## src/rtl/add32_sequencer_if.sv

```systemverilog
// Handshake and operand/result bundle for the byte-serial 32-bit adder/subtractor.
interface add32_sequencer_if;
  logic        start;
  logic        sub;
  logic [31:0] a;
  logic [31:0] b;
  logic        carry_in;
  logic        busy;
  logic        done;
  logic [31:0] sum;
  logic        carry_out;
  logic        overflow;

  modport master (
    output start, sub, a, b, carry_in,
    input  busy, done, sum, carry_out, overflow
  );

  modport slave (
    input  start, sub, a, b, carry_in,
    output busy, done, sum, carry_out, overflow
  );
endinterface

```

## src/rtl/add32_sequencer.sv

```systemverilog
// 32-bit add/subtract computed one byte per cycle through a single shared 8-bit ripple adder.
// The 8-bit adder's "overflow" port carries its unsigned carry-out.
module adder_8bit (
  input  logic [7:0] a,
  input  logic [7:0] b,
  input  logic       cin,
  output logic [7:0] sum,
  output logic       overflow
);
  logic [8:0] carry;

  assign carry[0] = cin;

  genvar gi;
  generate
    for (gi = 0; gi < 8; gi++) begin : g_bit
      assign sum[gi]      = a[gi] ^ b[gi] ^ carry[gi];
      assign carry[gi+1]  = (a[gi] & b[gi]) | (carry[gi] & (a[gi] ^ b[gi]));
    end
  endgenerate

  assign overflow = carry[8];
endmodule

module add32_sequencer (
  input  logic               clk,
  input  logic               n_rst,
  add32_sequencer_if.slave   bus
);
  typedef enum logic [1:0] {
    IDLE = 2'd0,
    CALC = 2'd1,
    DONE = 2'd2
  } state_t;

  state_t      state_reg, state_next;
  logic [1:0]  idx_reg, idx_next;
  logic        c_reg, c_next;
  logic [31:0] a_reg, a_next;
  logic [31:0] b_reg, b_next;
  logic [31:0] sum_reg, sum_next;
  logic        carry_out_reg, carry_out_next;
  logic        overflow_reg, overflow_next;

  logic [7:0]  add_sum;
  logic        add_carry;

  adder_8bit u_adder (
    .a        (a_reg[{idx_reg, 3'b000} +: 8]),
    .b        (b_reg[{idx_reg, 3'b000} +: 8]),
    .cin      (c_reg),
    .sum      (add_sum),
    .overflow (add_carry)
  );

  always_ff @(posedge clk) begin
    if (!n_rst) begin
      state_reg     <= IDLE;
      idx_reg       <= 2'd0;
      c_reg         <= 1'b0;
      a_reg         <= 32'd0;
      b_reg         <= 32'd0;
      sum_reg       <= 32'd0;
      carry_out_reg <= 1'b0;
      overflow_reg  <= 1'b0;
    end else begin
      state_reg     <= state_next;
      idx_reg       <= idx_next;
      c_reg         <= c_next;
      a_reg         <= a_next;
      b_reg         <= b_next;
      sum_reg       <= sum_next;
      carry_out_reg <= carry_out_next;
      overflow_reg  <= overflow_next;
    end
  end

  always_comb begin
    state_next     = state_reg;
    idx_next       = idx_reg;
    c_next         = c_reg;
    a_next         = a_reg;
    b_next         = b_reg;
    sum_next       = sum_reg;
    carry_out_next = carry_out_reg;
    overflow_next  = overflow_reg;

    case (state_reg)
      IDLE: begin
        if (bus.start) begin
          // Subtraction is a + ~b + 1, so the inversion happens once at capture.
          a_next     = bus.a;
          b_next     = bus.sub ? ~bus.b : bus.b;
          c_next     = bus.sub | bus.carry_in;
          sum_next   = 32'd0;
          idx_next   = 2'd0;
          state_next = CALC;
        end
      end
      CALC: begin
        sum_next[{idx_reg, 3'b000} +: 8] = add_sum;
        c_next   = add_carry;
        idx_next = idx_reg + 2'd1;
        if (idx_reg == 2'd3) begin
          state_next     = DONE;
          carry_out_next = add_carry;
          overflow_next  = (a_reg[31] == b_reg[31]) && (add_sum[7] != a_reg[31]);
        end
      end
      DONE:    state_next = IDLE;
      default: state_next = IDLE;
    endcase
  end

  assign bus.busy      = (state_reg != IDLE);
  assign bus.done      = (state_reg == DONE);
  assign bus.sum       = sum_reg;
  assign bus.carry_out = carry_out_reg;
  assign bus.overflow  = overflow_reg;
endmodule

```

## src/flat_wrapper.sv

```systemverilog
// flat-port wrapper written by rule: the top's interface ports become plain ports
module add32_sequencer_flat 
  (clk, n_rst, bus_start, bus_sub, bus_a, bus_b, bus_carry_in, bus_busy, bus_done, bus_sum, bus_carry_out, bus_overflow);
  add32_sequencer_if bus_i ();
  input  logic clk;
  input  logic n_rst;
  input wire logic [$bits(bus_i.start)-1:0] bus_start;
  input wire logic [$bits(bus_i.sub)-1:0] bus_sub;
  input wire logic [$bits(bus_i.a)-1:0] bus_a;
  input wire logic [$bits(bus_i.b)-1:0] bus_b;
  input wire logic [$bits(bus_i.carry_in)-1:0] bus_carry_in;
  output wire logic [$bits(bus_i.busy)-1:0] bus_busy;
  output wire logic [$bits(bus_i.done)-1:0] bus_done;
  output wire logic [$bits(bus_i.sum)-1:0] bus_sum;
  output wire logic [$bits(bus_i.carry_out)-1:0] bus_carry_out;
  output wire logic [$bits(bus_i.overflow)-1:0] bus_overflow;
  assign bus_i.start = bus_start;
  assign bus_i.sub = bus_sub;
  assign bus_i.a = bus_a;
  assign bus_i.b = bus_b;
  assign bus_i.carry_in = bus_carry_in;
  assign bus_busy = bus_i.busy;
  assign bus_done = bus_i.done;
  assign bus_sum = bus_i.sum;
  assign bus_carry_out = bus_i.carry_out;
  assign bus_overflow = bus_i.overflow;
  add32_sequencer u_core (.clk(clk), .n_rst(n_rst), .bus(bus_i));
endmodule
```

## config.mk

```make
export PLATFORM = asap7
export DESIGN_NAME = add32_sequencer_flat
export DESIGN_NICKNAME = d
export VERILOG_FILES = /design/src/rtl/add32_sequencer_if.sv /design/src/rtl/add32_sequencer.sv /design/src/flat_wrapper.sv
export SDC_FILE = /design/constraint.sdc
export NUM_CORES = 1
export LEC_CHECK = 0
export BUFFER_PORTS_ARGS = -buffer_cell BUFx2_ASAP7_75t_R
export CORE_MARGIN = 1.5
export CORE_UTILIZATION = 25
export CORNER = TC
export CTS_BUF_LIST = BUFx8_ASAP7_75t_R
export DETAILED_ROUTE_END_ITERATION = 6
export SETUP_SLACK_MARGIN = 5.0
export SYNTH_ARGS = -nofsm -noshare
export SYNTH_HDL_FRONTEND = slang
export SYNTH_SLANG_ARGS = --single-unit
```

## constraint.sdc

```tcl
# times in ps, capacitances in fF
create_clock -name clk -period 887 [get_ports clk]
set_input_delay 177.4 -clock clk [delete_from_list [all_inputs] [get_ports clk]]
set_output_delay 177.4 -clock clk [all_outputs]
set_load 5 [all_outputs]
```

==> run summary, run 1 <==
Die Area: 403 um^2
Starting Density: 25.6%
first-pass iteration count of the detailed router: 4
maxcap violations: 0
Sink Count: 103
WP data arrival: 783 ps
proportion of layout cells with a drive suffix above 1: 41.7%
Row Count: 62
delay-heaviest family, CP: adder cells
die width: 20.1 um
Startpoint Class: flip-flop
final hold violations: 0
PD cells: 3780 mW/mm^2
Layout area overhead: 13.9%
Slowest-stage cell, CP: DFFHQNx2
crit path capture type: flip-flop
fin nets: 694
Final WS setup: 148 ps
status: completed
H-tree levels: 3
achievable frequency: 1.35 GHz
# port buffers: 104
DRT iter0 DRCs: 244
total track usage: 5.00%
ys flop type: DFFHQNx1
Die Y: 20.1 um
postcts setup bufs: 0
commonest cells in the netlist: DFFHQNx1, OA211x2, INVx1
Setup TNS: 0 ps
Routed Antenna Nets: 0
Async SR Flop Fraction: 0%
DR DRC count: 0
critical path, cell by cell: INVx1 > AO21x1 > OA21x2 > FAx1 > FAx1 > INVx1 > FAx1 > INVx1 > FAx1 > INVx1 > FAx1 > INVx1 > FAx1 > INVx1 > FAx1 > INVx1 > FAx1 > INVx1 > OR3x1 > NAND3x1 > OA211x2
largest net degree at the start of global routing: 97
dpl hpwl: 1280 um
Slew Limit Fails: 0
Yosys reg bits: 103
Reg clk slew, reported paths: 20 ps
vias in the first global route: 4450
placer congestion estimate: 0.530
Ant. Diodes: 0
RSZ-0062 raised after global routing: no
Synth top area share: 41.2%
share of the yosys chip area belonging to registers: 41.2%
post-CTS sizing: 0
min cycle time layout: 739 ps
synthesized area: 72.9 um^2
Worst Tran Pin Value: 225 ps
yosys warns: 1
GRT overflow: 0
Synth Net Count: 617
DR vias/cell: 6.75
CP max FO: 36
Core Area: 285 um^2
top-count cell post-synth: DFFHQNx1
DR vias: 5030
Largest stage delay, worst path: 117 ps
Critical path buffers and inverters: 8
Worst EP required: 931 ps
first-pass GRT wire length: 2510 um
Worst Skew: 4.04 ps
Synth area leader: DFFHQNx1
cts hold-fix bufs: 0
Skew-Pair Late Insertion Delay: 58 ps
Ports: 105
Setup violations, final: 0
cts bufs inserted: 9
Place WS: 154 ps
fin crit share: 83.3%
CTS tree: built
Syn Area/Cell: 0.135 um^2
Avg WL per Cell: 2.24 um
Area contributors post-synth: DFFHQNx1, OA211x2, NAND2x1
WS Path Type: reg2reg
Clk Tree Root Cell: BUFx8
drt total wl: 1670 um
worst vdd ir: 1.04 mV
Max clock buf depth: 2
leak pwr: 69.1 nW
Cell variety after synth: 26
Min-Delay Path Class: reg2reg
cell count after synthesis: 540
Worst slew margin: 29.8%
[power breakdown]
part	total, W	switching (W)	internal [W]	leakage, nW
clock	0.0000916	0.0000523	0.0000394	2.98
combinational	0.0000672	0.0000351	0.0000321	43.0
sequential	0.000155	0.00000689	0.000149	23.1
total	0.000314	0.0000942	0.000220	69.1
[cell type report]
type	instances	area, um^2
Tap cell	124	3.62
Timing Repair Buffer	107	7.84
Clock inverter	6	1.08
Sequential cell	103	30.0
Clock buffer	9	1.57
Fill cell	1327	202
Multi-Input combinational cell	321	35.6
Inverter	75	3.28
[through the flow]
stage | instance area (um^2) | hold slack (ps) | util, % | cells | power [W]
floorplan | 72.9 | 51.1 | - | 540 | 0.000217
global placement | 80.4 | 53.1 | 28.2 | 730 | 0.000228
global route | 83.0 | 54.8 | 29.2 | 745 | 0.000324
CTS | 83.0 | 53.5 | 29.2 | 745 | 0.000316
finish | 83.0 | 53.3 | 29.2 | 745 | 0.000314
detailed placement | 80.4 | 53.3 | 28.2 | 730 | 0.000228
[routing by layer]
metal | GRT usage, % | wire (um) | vias up
M2 | 12.0 | 703 | 2687
M3 | 8.38 | 698 | 319
M4 | 2.32 | 181 | 65
M5 | 2.03 | 88 | 0
M6 | 0 | 0 | 0
M1 | - | - | 1959
M7 | 0 | 0 | -
[cell families after synthesis]
family | count (synthesis) | synth area share, %
fa+ha+maj | 8 | 2.24
flops | 103 | 41.2
buf+inv | 116 | 9.94
simple gates | 130 | 16.0
compound gates | 151 | 23.5
xor+xnor | 32 | 7.04
[cell usage in the layout, fill, tap and decap left out, drive strengths merged, types with 6 or more instances in the layout]
cell type	Yosys	routed
BUF	41	116
DFFHQN	103	103
OA211	83	83
INV	75	79
NAND2	75	75
AO32	24	24
AO21	23	23
NOR2	19	19
XOR2	17	17
XNOR2	15	15
OR3	13	13
OR2	9	9
OAI22	8	8
FA	8	8
OAI21	7	7
AND3	6	6
[path summary, 6_finish.rpt]
kind,start,slack [ps],cells after the start,end
max,u_core.idx_reg[1],148,21,u_core.bus.overflow
min,u_core.bus.sum[26],53,1,u_core.bus.sum[26]
max reg2reg,u_core.idx_reg[1],148,21,u_core.bus.overflow
min reg2reg,u_core.bus.sum[26],53,1,u_core.bus.sum[26]
Note: power is estimated with default switching activity, not from simulation.
==> inputs of run 2 (changes only) <==
ABC_AREA = 1   (was default)
clock period = 760 ps   (was 887 ps; I/O delays follow)
==> run summary, run 2 <==
Reg clk slew, reported paths: 22 ps (was 20 ps)
Routed Antenna Nets: 0 (unchanged)
Setup crit end: u_core.bus.overflow (unchanged)
Avg WL per Cell: 2.37 um (was 2.24 um)
fillcell total: 1407 (was 1327)
delay-heaviest family, CP: buffers and inverters (was adder cells)
Worst R2R End: u_core.bus.overflow (unchanged)
total track usage: 5.01% (was 5.00%)
CTS tree: built (unchanged)
Worst EP required: 804 ps (was 931 ps)
Internal: 0.000261 W (was 0.000220 W)
Final WS setup: 97.6 ps (was 148 ps)
Slew Limit Fails: 0 (unchanged)
ys flop type: DFFHQNx1 (unchanged)
# port buffers: 104 (unchanged)
Synth top area share: 37.5% (was 41.2%)
cell count after synthesis: 549 (was 540)
achievable frequency: 1.51 GHz (was 1.35 GHz)
crit path capture type: flip-flop (unchanged)
worst vdd ir: 1.30 mV (was 1.04 mV)
WS Path Type: reg2reg (unchanged)
Area contributors post-synth: DFFHQNx1, AOI21x1, AOI211x1 (was DFFHQNx1, OA211x2, NAND2x1)
Starting Density: 25.6% (about the same)
total power: 0.000385 W (was 0.000314 W)
drt total wl: 1810 um (was 1670 um)
placer congestion estimate: 0.520 (was 0.530)
synthesized area: 80.2 um^2 (was 72.9 um^2)
Worst Skew: 5.48 ps (was 4.04 ps)
cts hold-fix bufs: 0 (unchanged)
Ant. Diodes: 0 (unchanged)
DR vias/cell: 6.59 (was 6.75)
clock share of power: 28.8% (was 29.2%)
switching pwr: 0.000123 W (was 0.0000942 W)
share of the yosys chip area belonging to registers: 37.5% (was 41.2%)
first-pass GRT wire length: 2710 um (was 2510 um)
first-pass iteration count of the detailed router: 4 (unchanged)
Setup violations, final: 0 (unchanged)
DRT iter0 DRCs: 142 (was 244)
Comb power frac: 23.8% (was 21.4%)
Critical path buffers and inverters: 10 (was 8)
proportion of layout cells with a drive suffix above 1: 42.9% (was 41.7%)
Max clock buf depth: 2 (unchanged)
Worst Tran Pin Value: 239 ps (was 225 ps)
Startpoint Class: flip-flop (unchanged)
register area: 30.0 um^2 (about the same)
RSZ-0062 raised after global routing: no (unchanged)
critical path depth in cells: 23 (was 21)
postcts setup bufs: 0 (unchanged)
Min-Delay Path Class: reg2reg (unchanged)
crit path from: u_core.idx_reg[1] (unchanged)
Skew-Pair Late Insertion Delay: 59 ps (was 58 ps)
vias in the first global route: 4675 (was 4450)
Synth Net Count: 626 (was 617)
Net Sw Frac: 32.0% (was 30.0%)
post-CTS sizing: 0 (unchanged)
Place WS: 96.5 ps (was 154 ps)
Sink Count: 103 (unchanged)
Core Area: 314 um^2 (was 285 um^2)
largest net degree at the start of global routing: 121 (was 97)
Clk Tree Root Cell: BUFx8 (unchanged)
dpl hpwl: 1360 um (was 1280 um)
Worst slew margin: 25.2% (was 29.8%)
Reg power frac: 47.4% (was 49.5%)
Synth area leader: DFFHQNx1 (unchanged)
yosys warns: 1 (unchanged)
hold depth: 3 (was 1)
die width: 20.9 um (was 20.1 um)
Die Area: 437 um^2 (was 403 um^2)
reg-to-reg startpoint: u_core.idx_reg[1] (unchanged)
DR vias: 5018 (was 5030)
Slowest-stage cell, CP: DFFHQNx1 (was DFFHQNx2)
commonest cells in the netlist: DFFHQNx1, AOI21x1, INVx1 (was DFFHQNx1, OA211x2, INVx1)
min cycle time layout: 662 ps (was 739 ps)
critical path, cell by cell: INVx2 > NAND2x1 > BUFx3 > OA22x2 > NAND2x1 > FAx1 > INVx1 > FAx1 > INVx1 > FAx1 > INVx1 > FAx1 > INVx1 > FAx1 > INVx1 > FAx1 > INVx1 > FAx1 > BUFx3 > INVx1 > AND3x1 > AOI21x1 > OAI21x1 (was INVx1 > AO21x1 > OA21x2 > FAx1 > FAx1 > INVx1 > FAx1 > INVx1 > FAx1 > INVx1 > FAx1 > INVx1 > FAx1 > INVx1 > FAx1 > INVx1 > FAx1 > INVx1 > OR3x1 > NAND3x1 > OA211x2)
Row Count: 65 (was 62)
Setup TNS: 0 ps (unchanged)
Layout area overhead: 14.7% (was 13.9%)
Ports: 105 (unchanged)
PD cells: 4190 mW/mm^2 (was 3780 mW/mm^2)
Multi-input gate area: 43.7 um^2 (was 35.6 um^2)
final hold violations: 0 (unchanged)
Largest stage delay, worst path: 84 ps (was 117 ps)
fin crit share: 87.2% (was 83.3%)
Syn Area/Cell: 0.146 um^2 (was 0.135 um^2)
R2R depth: 23 (was 21)
DR DRC count: 0 (unchanged)
H-tree levels: 3 (unchanged)
leading cell type in the layout, fill and taps excluded: BUFx2 (unchanged)
Cell variety after synth: 29 (was 26)
maxcap violations: 0 (unchanged)
Yosys reg bits: 103 (unchanged)
R2R Setup Slk: 98 ps (was 148 ps)
Die Y: 20.9 um (was 20.1 um)
leak pwr: 73.9 nW (was 69.1 nW)
top-count cell post-synth: DFFHQNx1 (unchanged)
WP data arrival: 707 ps (was 783 ps)
fin nets: 704 (was 694)
most frequent cells in the layout: BUFx2, DFFHQNx1, AOI21x1, INVx1, OA21x2 (was BUFx2, DFFHQNx1, OA211x2, INVx1, NAND2x1)
GRT overflow: 0 (unchanged)
status: completed (unchanged)
Async SR Flop Fraction: 0% (unchanged)
CP max FO: 14 (was 36)
cts bufs inserted: 9 (unchanged)
run 2: cell count changes in the layout (fill, tap and decap cells not counted), sizes merged, moves of 28 or more:
cell and change:
OA211 -83, OA22 +28, AOI211 +31, AOI21 +67, AND2 +28, OA21 +29, NAND2 -49
run 2: worst min path at each step:
stage,startpoint,endpoint,slack [ps]
after floorplan,u_core.a_reg[31],u_core.a_reg[31],59
after global placement,u_core.bus.sum[24],u_core.bus.sum[24],63
final,u_core.bus.sum[31],u_core.bus.sum[31],63
after detailed placement,u_core.bus.sum[31],u_core.bus.sum[31],64
after CTS,u_core.bus.sum[31],u_core.bus.sum[31],64
after global routing,u_core.bus.sum[25],u_core.bus.sum[25],67
run 2: logic make-up after synthesis:
family / count (synthesis) / share of synthesized area [%]
AOI/OAI and AO/OA: 178 / 28.8
and+or+nand+nor: 131 / 17.3
xor gates and xnor gates: 32 / 6.40
buffers and inverters: 97 / 8.06
adders and majority gates: 8 / 2.04
DFF: 103 / 37.5
run 2: worst register-to-register path, stage by stage, from the launching register on:
cell	delay (ps)
DFFHQNx1	84
INVx2	24
NAND2x1	52
BUFx3	49
OA22x2	29
NAND2x1	12
FAx1	24
INVx1	18
FAx1	23
INVx1	17
FAx1	22
INVx1	17
FAx1	23
INVx1	17
FAx1	22
INVx1	18
FAx1	25
INVx1	19
FAx1	59
BUFx3	30
INVx1	10
AND3x1	26
AOI21x1	12
OAI21x1	13
run 2: metrics by stage:
stage / utilization [%] / cells / cell area, um^2 / hold WS (ps)
after floorplan: - / 549 / 80.2 / 58.5
after global placement: 28.1 / 744 / 88.1 / 63.1
after detailed placement: 28.1 / 744 / 88.1 / 63.6
after CTS: 29.0 / 760 / 91.1 / 63.6
after global routing: 29.3 / 762 / 91.9 / 66.7
final: 29.3 / 762 / 91.9 / 62.9
run 2: per-layer routing:
metal	track usage, %	share of wire, %	wire length, um
M5	1.95	5.7	103
M3	8.77	43	784
M6	0	0	0
M7	0	0	0
M4	2.40	9.1	164
M2	11.6	42	755
run 2: layout make-up:
class                      count  share of cell area [%]
multi-input combinational    349                    47.5
inverter                      51                    2.59
clock buffer                   9                    1.71
tap                          130                    4.12
clock inverter                 7                    1.48
sequential                   103                    32.7
timing repair buffer         113                    9.93
run 2: power by group through the flow:
| stage | combinational [W] | sequential, W | clock [W] |
|---|---|---|---|
| 2_1_floorplan | 0.0000767 | 0.000186 | 0 |
| 3_3_place_gp | 0.0000898 | 0.000189 | 0 |
| 3_5_place_dp | 0.0000901 | 0.000189 | 0 |
| 4_1_cts | 0.0000902 | 0.000183 | 0.000112 |
| 5_1_grt | 0.0000965 | 0.000183 | 0.000117 |
| 6_report | 0.0000916 | 0.000182 | 0.000111 |
==> inputs of run 3 (changes only) <==
CELL_PAD_IN_SITES_DETAIL_PLACEMENT = 2   (was default)
CELL_PAD_IN_SITES_GLOBAL_PLACEMENT = 2   (was default)
PLACE_DENSITY_LB_ADDON = 0.1   (was default)
==> run summary, run 3 (synthesized netlist as in run 2, its figures left out) <==
CP max FO: 13 (was 14)
Ports: 105 (unchanged)
leading cell type in the layout, fill and taps excluded: BUFx2 (unchanged)
Die Y: 20.9 um (unchanged)
Largest stage delay, worst path: 86 ps (was 84 ps)
leak pwr: 72.8 nW (was 73.9 nW)
total track usage: 5.61% (was 5.01%)
achievable frequency: 1.49 GHz (was 1.51 GHz)
Max clock buf depth: 2 (unchanged)
min cycle time layout: 672 ps (was 662 ps)
delay-heaviest family, CP: buffers and inverters (unchanged)
Worst Tran Pin Value: 260 ps (was 239 ps)
DRT iter0 DRCs: 93 (was 142)
DR vias/cell: 6.48 (was 6.59)
first-pass iteration count of the detailed router: 2 (was 4)
Reg clk slew, reported paths: 21 ps (was 22 ps)
Startpoint Class: flip-flop (unchanged)
Sink Count: 103 (unchanged)
Place WS: 8.98 ps (was 96.5 ps)
Skew-Pair Late Insertion Delay: 58 ps (was 59 ps)
maxcap violations: 0 (unchanged)
Layout Cells excl Fill: 764 (was 762)
Layout area overhead: 13.5% (was 14.7%)
Slowest-stage cell, CP: DFFHQNx1 (unchanged)
# port buffers: 104 (unchanged)
largest net degree at the start of global routing: 74 (was 121)
Setup TNS: 0 ps (unchanged)
Min-Delay Path Class: reg2reg (unchanged)
cts hold-fix bufs: 0 (unchanged)
M4 wire len: 118 um (was 164 um)
WS Path Type: reg2reg (unchanged)
final hold violations: 0 (unchanged)
Clk Tree Root Cell: BUFx8 (unchanged)
M3 wire length: 1020 um (was 784 um)
Setup violations, final: 0 (unchanged)
proportion of layout cells with a drive suffix above 1: 43.1% (was 42.9%)
postcts setup bufs: 0 (unchanged)
status: completed (unchanged)
Routed Antenna Nets: 0 (unchanged)
H-tree levels: 3 (unchanged)
post-CTS sizing: 0 (unchanged)
Die Area: 437 um^2 (unchanged)
fin nets: 706 (was 704)
most used cell, CP: FAx1
critical path, cell by cell: INVx2 > NAND2x1 > BUFx3 > OA22x2 > NAND2x1 > FAx1 > INVx1 > FAx1 > INVx1 > FAx1 > INVx1 > FAx1 > INVx1 > FAx1 > INVx1 > FAx1 > INVx1 > FAx1 > BUFx3 > BUFx3 > OR3x1 > AOI21x1 (was INVx2 > NAND2x1 > BUFx3 > OA22x2 > NAND2x1 > FAx1 > INVx1 > FAx1 > INVx1 > FAx1 > INVx1 > FAx1 > INVx1 > FAx1 > INVx1 > FAx1 > INVx1 > FAx1 > BUFx3 > INVx1 > AND3x1 > AOI21x1 > OAI21x1)
first-pass GRT wire length: 3000 um (was 2710 um)
M2 Wirelength: 768 um (was 755 um)
CTS tree: built (unchanged)
DR DRC count: 0 (unchanged)
die width: 20.9 um (unchanged)
most frequent cells in the layout: BUFx2, DFFHQNx1, AOI21x1, INVx1, OA21x2 (unchanged)
crit path capture type: flip-flop (unchanged)
worst vdd ir: 0.930 mV (was 1.30 mV)
Ant. Diodes: 0 (unchanged)
RSZ-0062 raised after global routing: no (unchanged)
Slew Limit Fails: 0 (unchanged)
fin crit share: 88.4% (was 87.2%)
Row Count: 65 (unchanged)
vias in the first global route: 5057 (was 4675)
Final WS setup: 88.3 ps (was 97.6 ps)
Worst Skew: 4.94 ps (was 5.48 ps)
GRT overflow: 0 (unchanged)
cts bufs inserted: 9 (unchanged)
Worst EP required: 799 ps (was 804 ps)
DR vias: 4951 (was 5018)
drt total wl: 1980 um (was 1810 um)
PD cells: 4220 mW/mm^2 (was 4190 mW/mm^2)
Starting Density: 25.6% (unchanged)
Critical path buffers and inverters: 10 (unchanged)
dpl hpwl: 1540 um (was 1360 um)
Avg WL per Cell: 2.60 um (was 2.37 um)
DP Cell Count: 744 (unchanged)
Core Area: 314 um^2 (unchanged)
Worst slew margin: 18.7% (was 25.2%)
placer congestion estimate: 0.524 (was 0.520)
WP data arrival: 711 ps (was 707 ps)
-- run 3: cell count changes in the layout (fill, tap and decap cells not counted), sizes merged --
cell / previous run / this run
BUF: 122 / 124
CKINVDC: 3 / 1
INV: 55 / 57
-- run 3: worst paths after layout --
kind	from	end	slack, ps	cells past startpoint
worst max-delay path	u_core.idx_reg[0]	u_core.bus.sum[31]	88	22
worst max register to register	u_core.idx_reg[0]	u_core.bus.sum[31]	88	22
worst min register to register	u_core.bus.sum[30]	u_core.bus.sum[30]	63	3
worst min-delay path	u_core.bus.sum[30]	u_core.bus.sum[30]	63	3
-- run 3: final cells by class --
cell class	instances	area [um^2]
clock buffer	9	1.57
clock inverter	7	0.889
fill	1575	223
inverter	51	2.38
multi-input combinational	349	43.7
sequential	103	30.0
tap	130	3.79
timing repair buffer	115	8.66
-- run 3: per-layer routing --
metal / vias to the layer above / share of wire (%) / track usage [%]
M1: 2000 / - / -
M5: 0 / 3.8 / 1.63
M7: - / 0 / 0
M4: 65 / 6.0 / 2.03
M3: 163 / 51 / 12.0
M2: 2723 / 39 / 11.5
M6: 0 / 0 / 0
-- run 3: per-stage QoR --
stage          instance area, um^2  hold slack, ps  utilization, %  total power [W]
2_1_floorplan                 80.2            58.5               -         0.000263
3_3_place_gp                  88.2            63.1            28.1         0.000281
3_5_place_dp                  88.2            63.7            28.1         0.000282
4_1_cts                       90.6            63.7            28.9         0.000387
5_1_grt                       91.0            65.7            29.0         0.000398
6_report                      91.0            62.8            29.0         0.000384
-- run 3: tightest hold or removal path, stage by stage (launching register included) --
cell	delay (ps)
DFFHQNx1	50
INVx1	11
OAI21x1	9
AOI21x1	8
-- run 3: report_power, final --
| group | leakage, nW | switching, W | internal [W] | total (W) |
|---|---|---|---|---|
| Combinational | 46.8 | 0.0000531 | 0.0000407 | 0.0000939 |
| Clock | 2.98 | 0.0000616 | 0.0000459 | 0.000108 |
| Sequential | 23.1 | 0.00000885 | 0.000174 | 0.000183 |
| Total | 72.8 | 0.000124 | 0.000261 | 0.000384 |
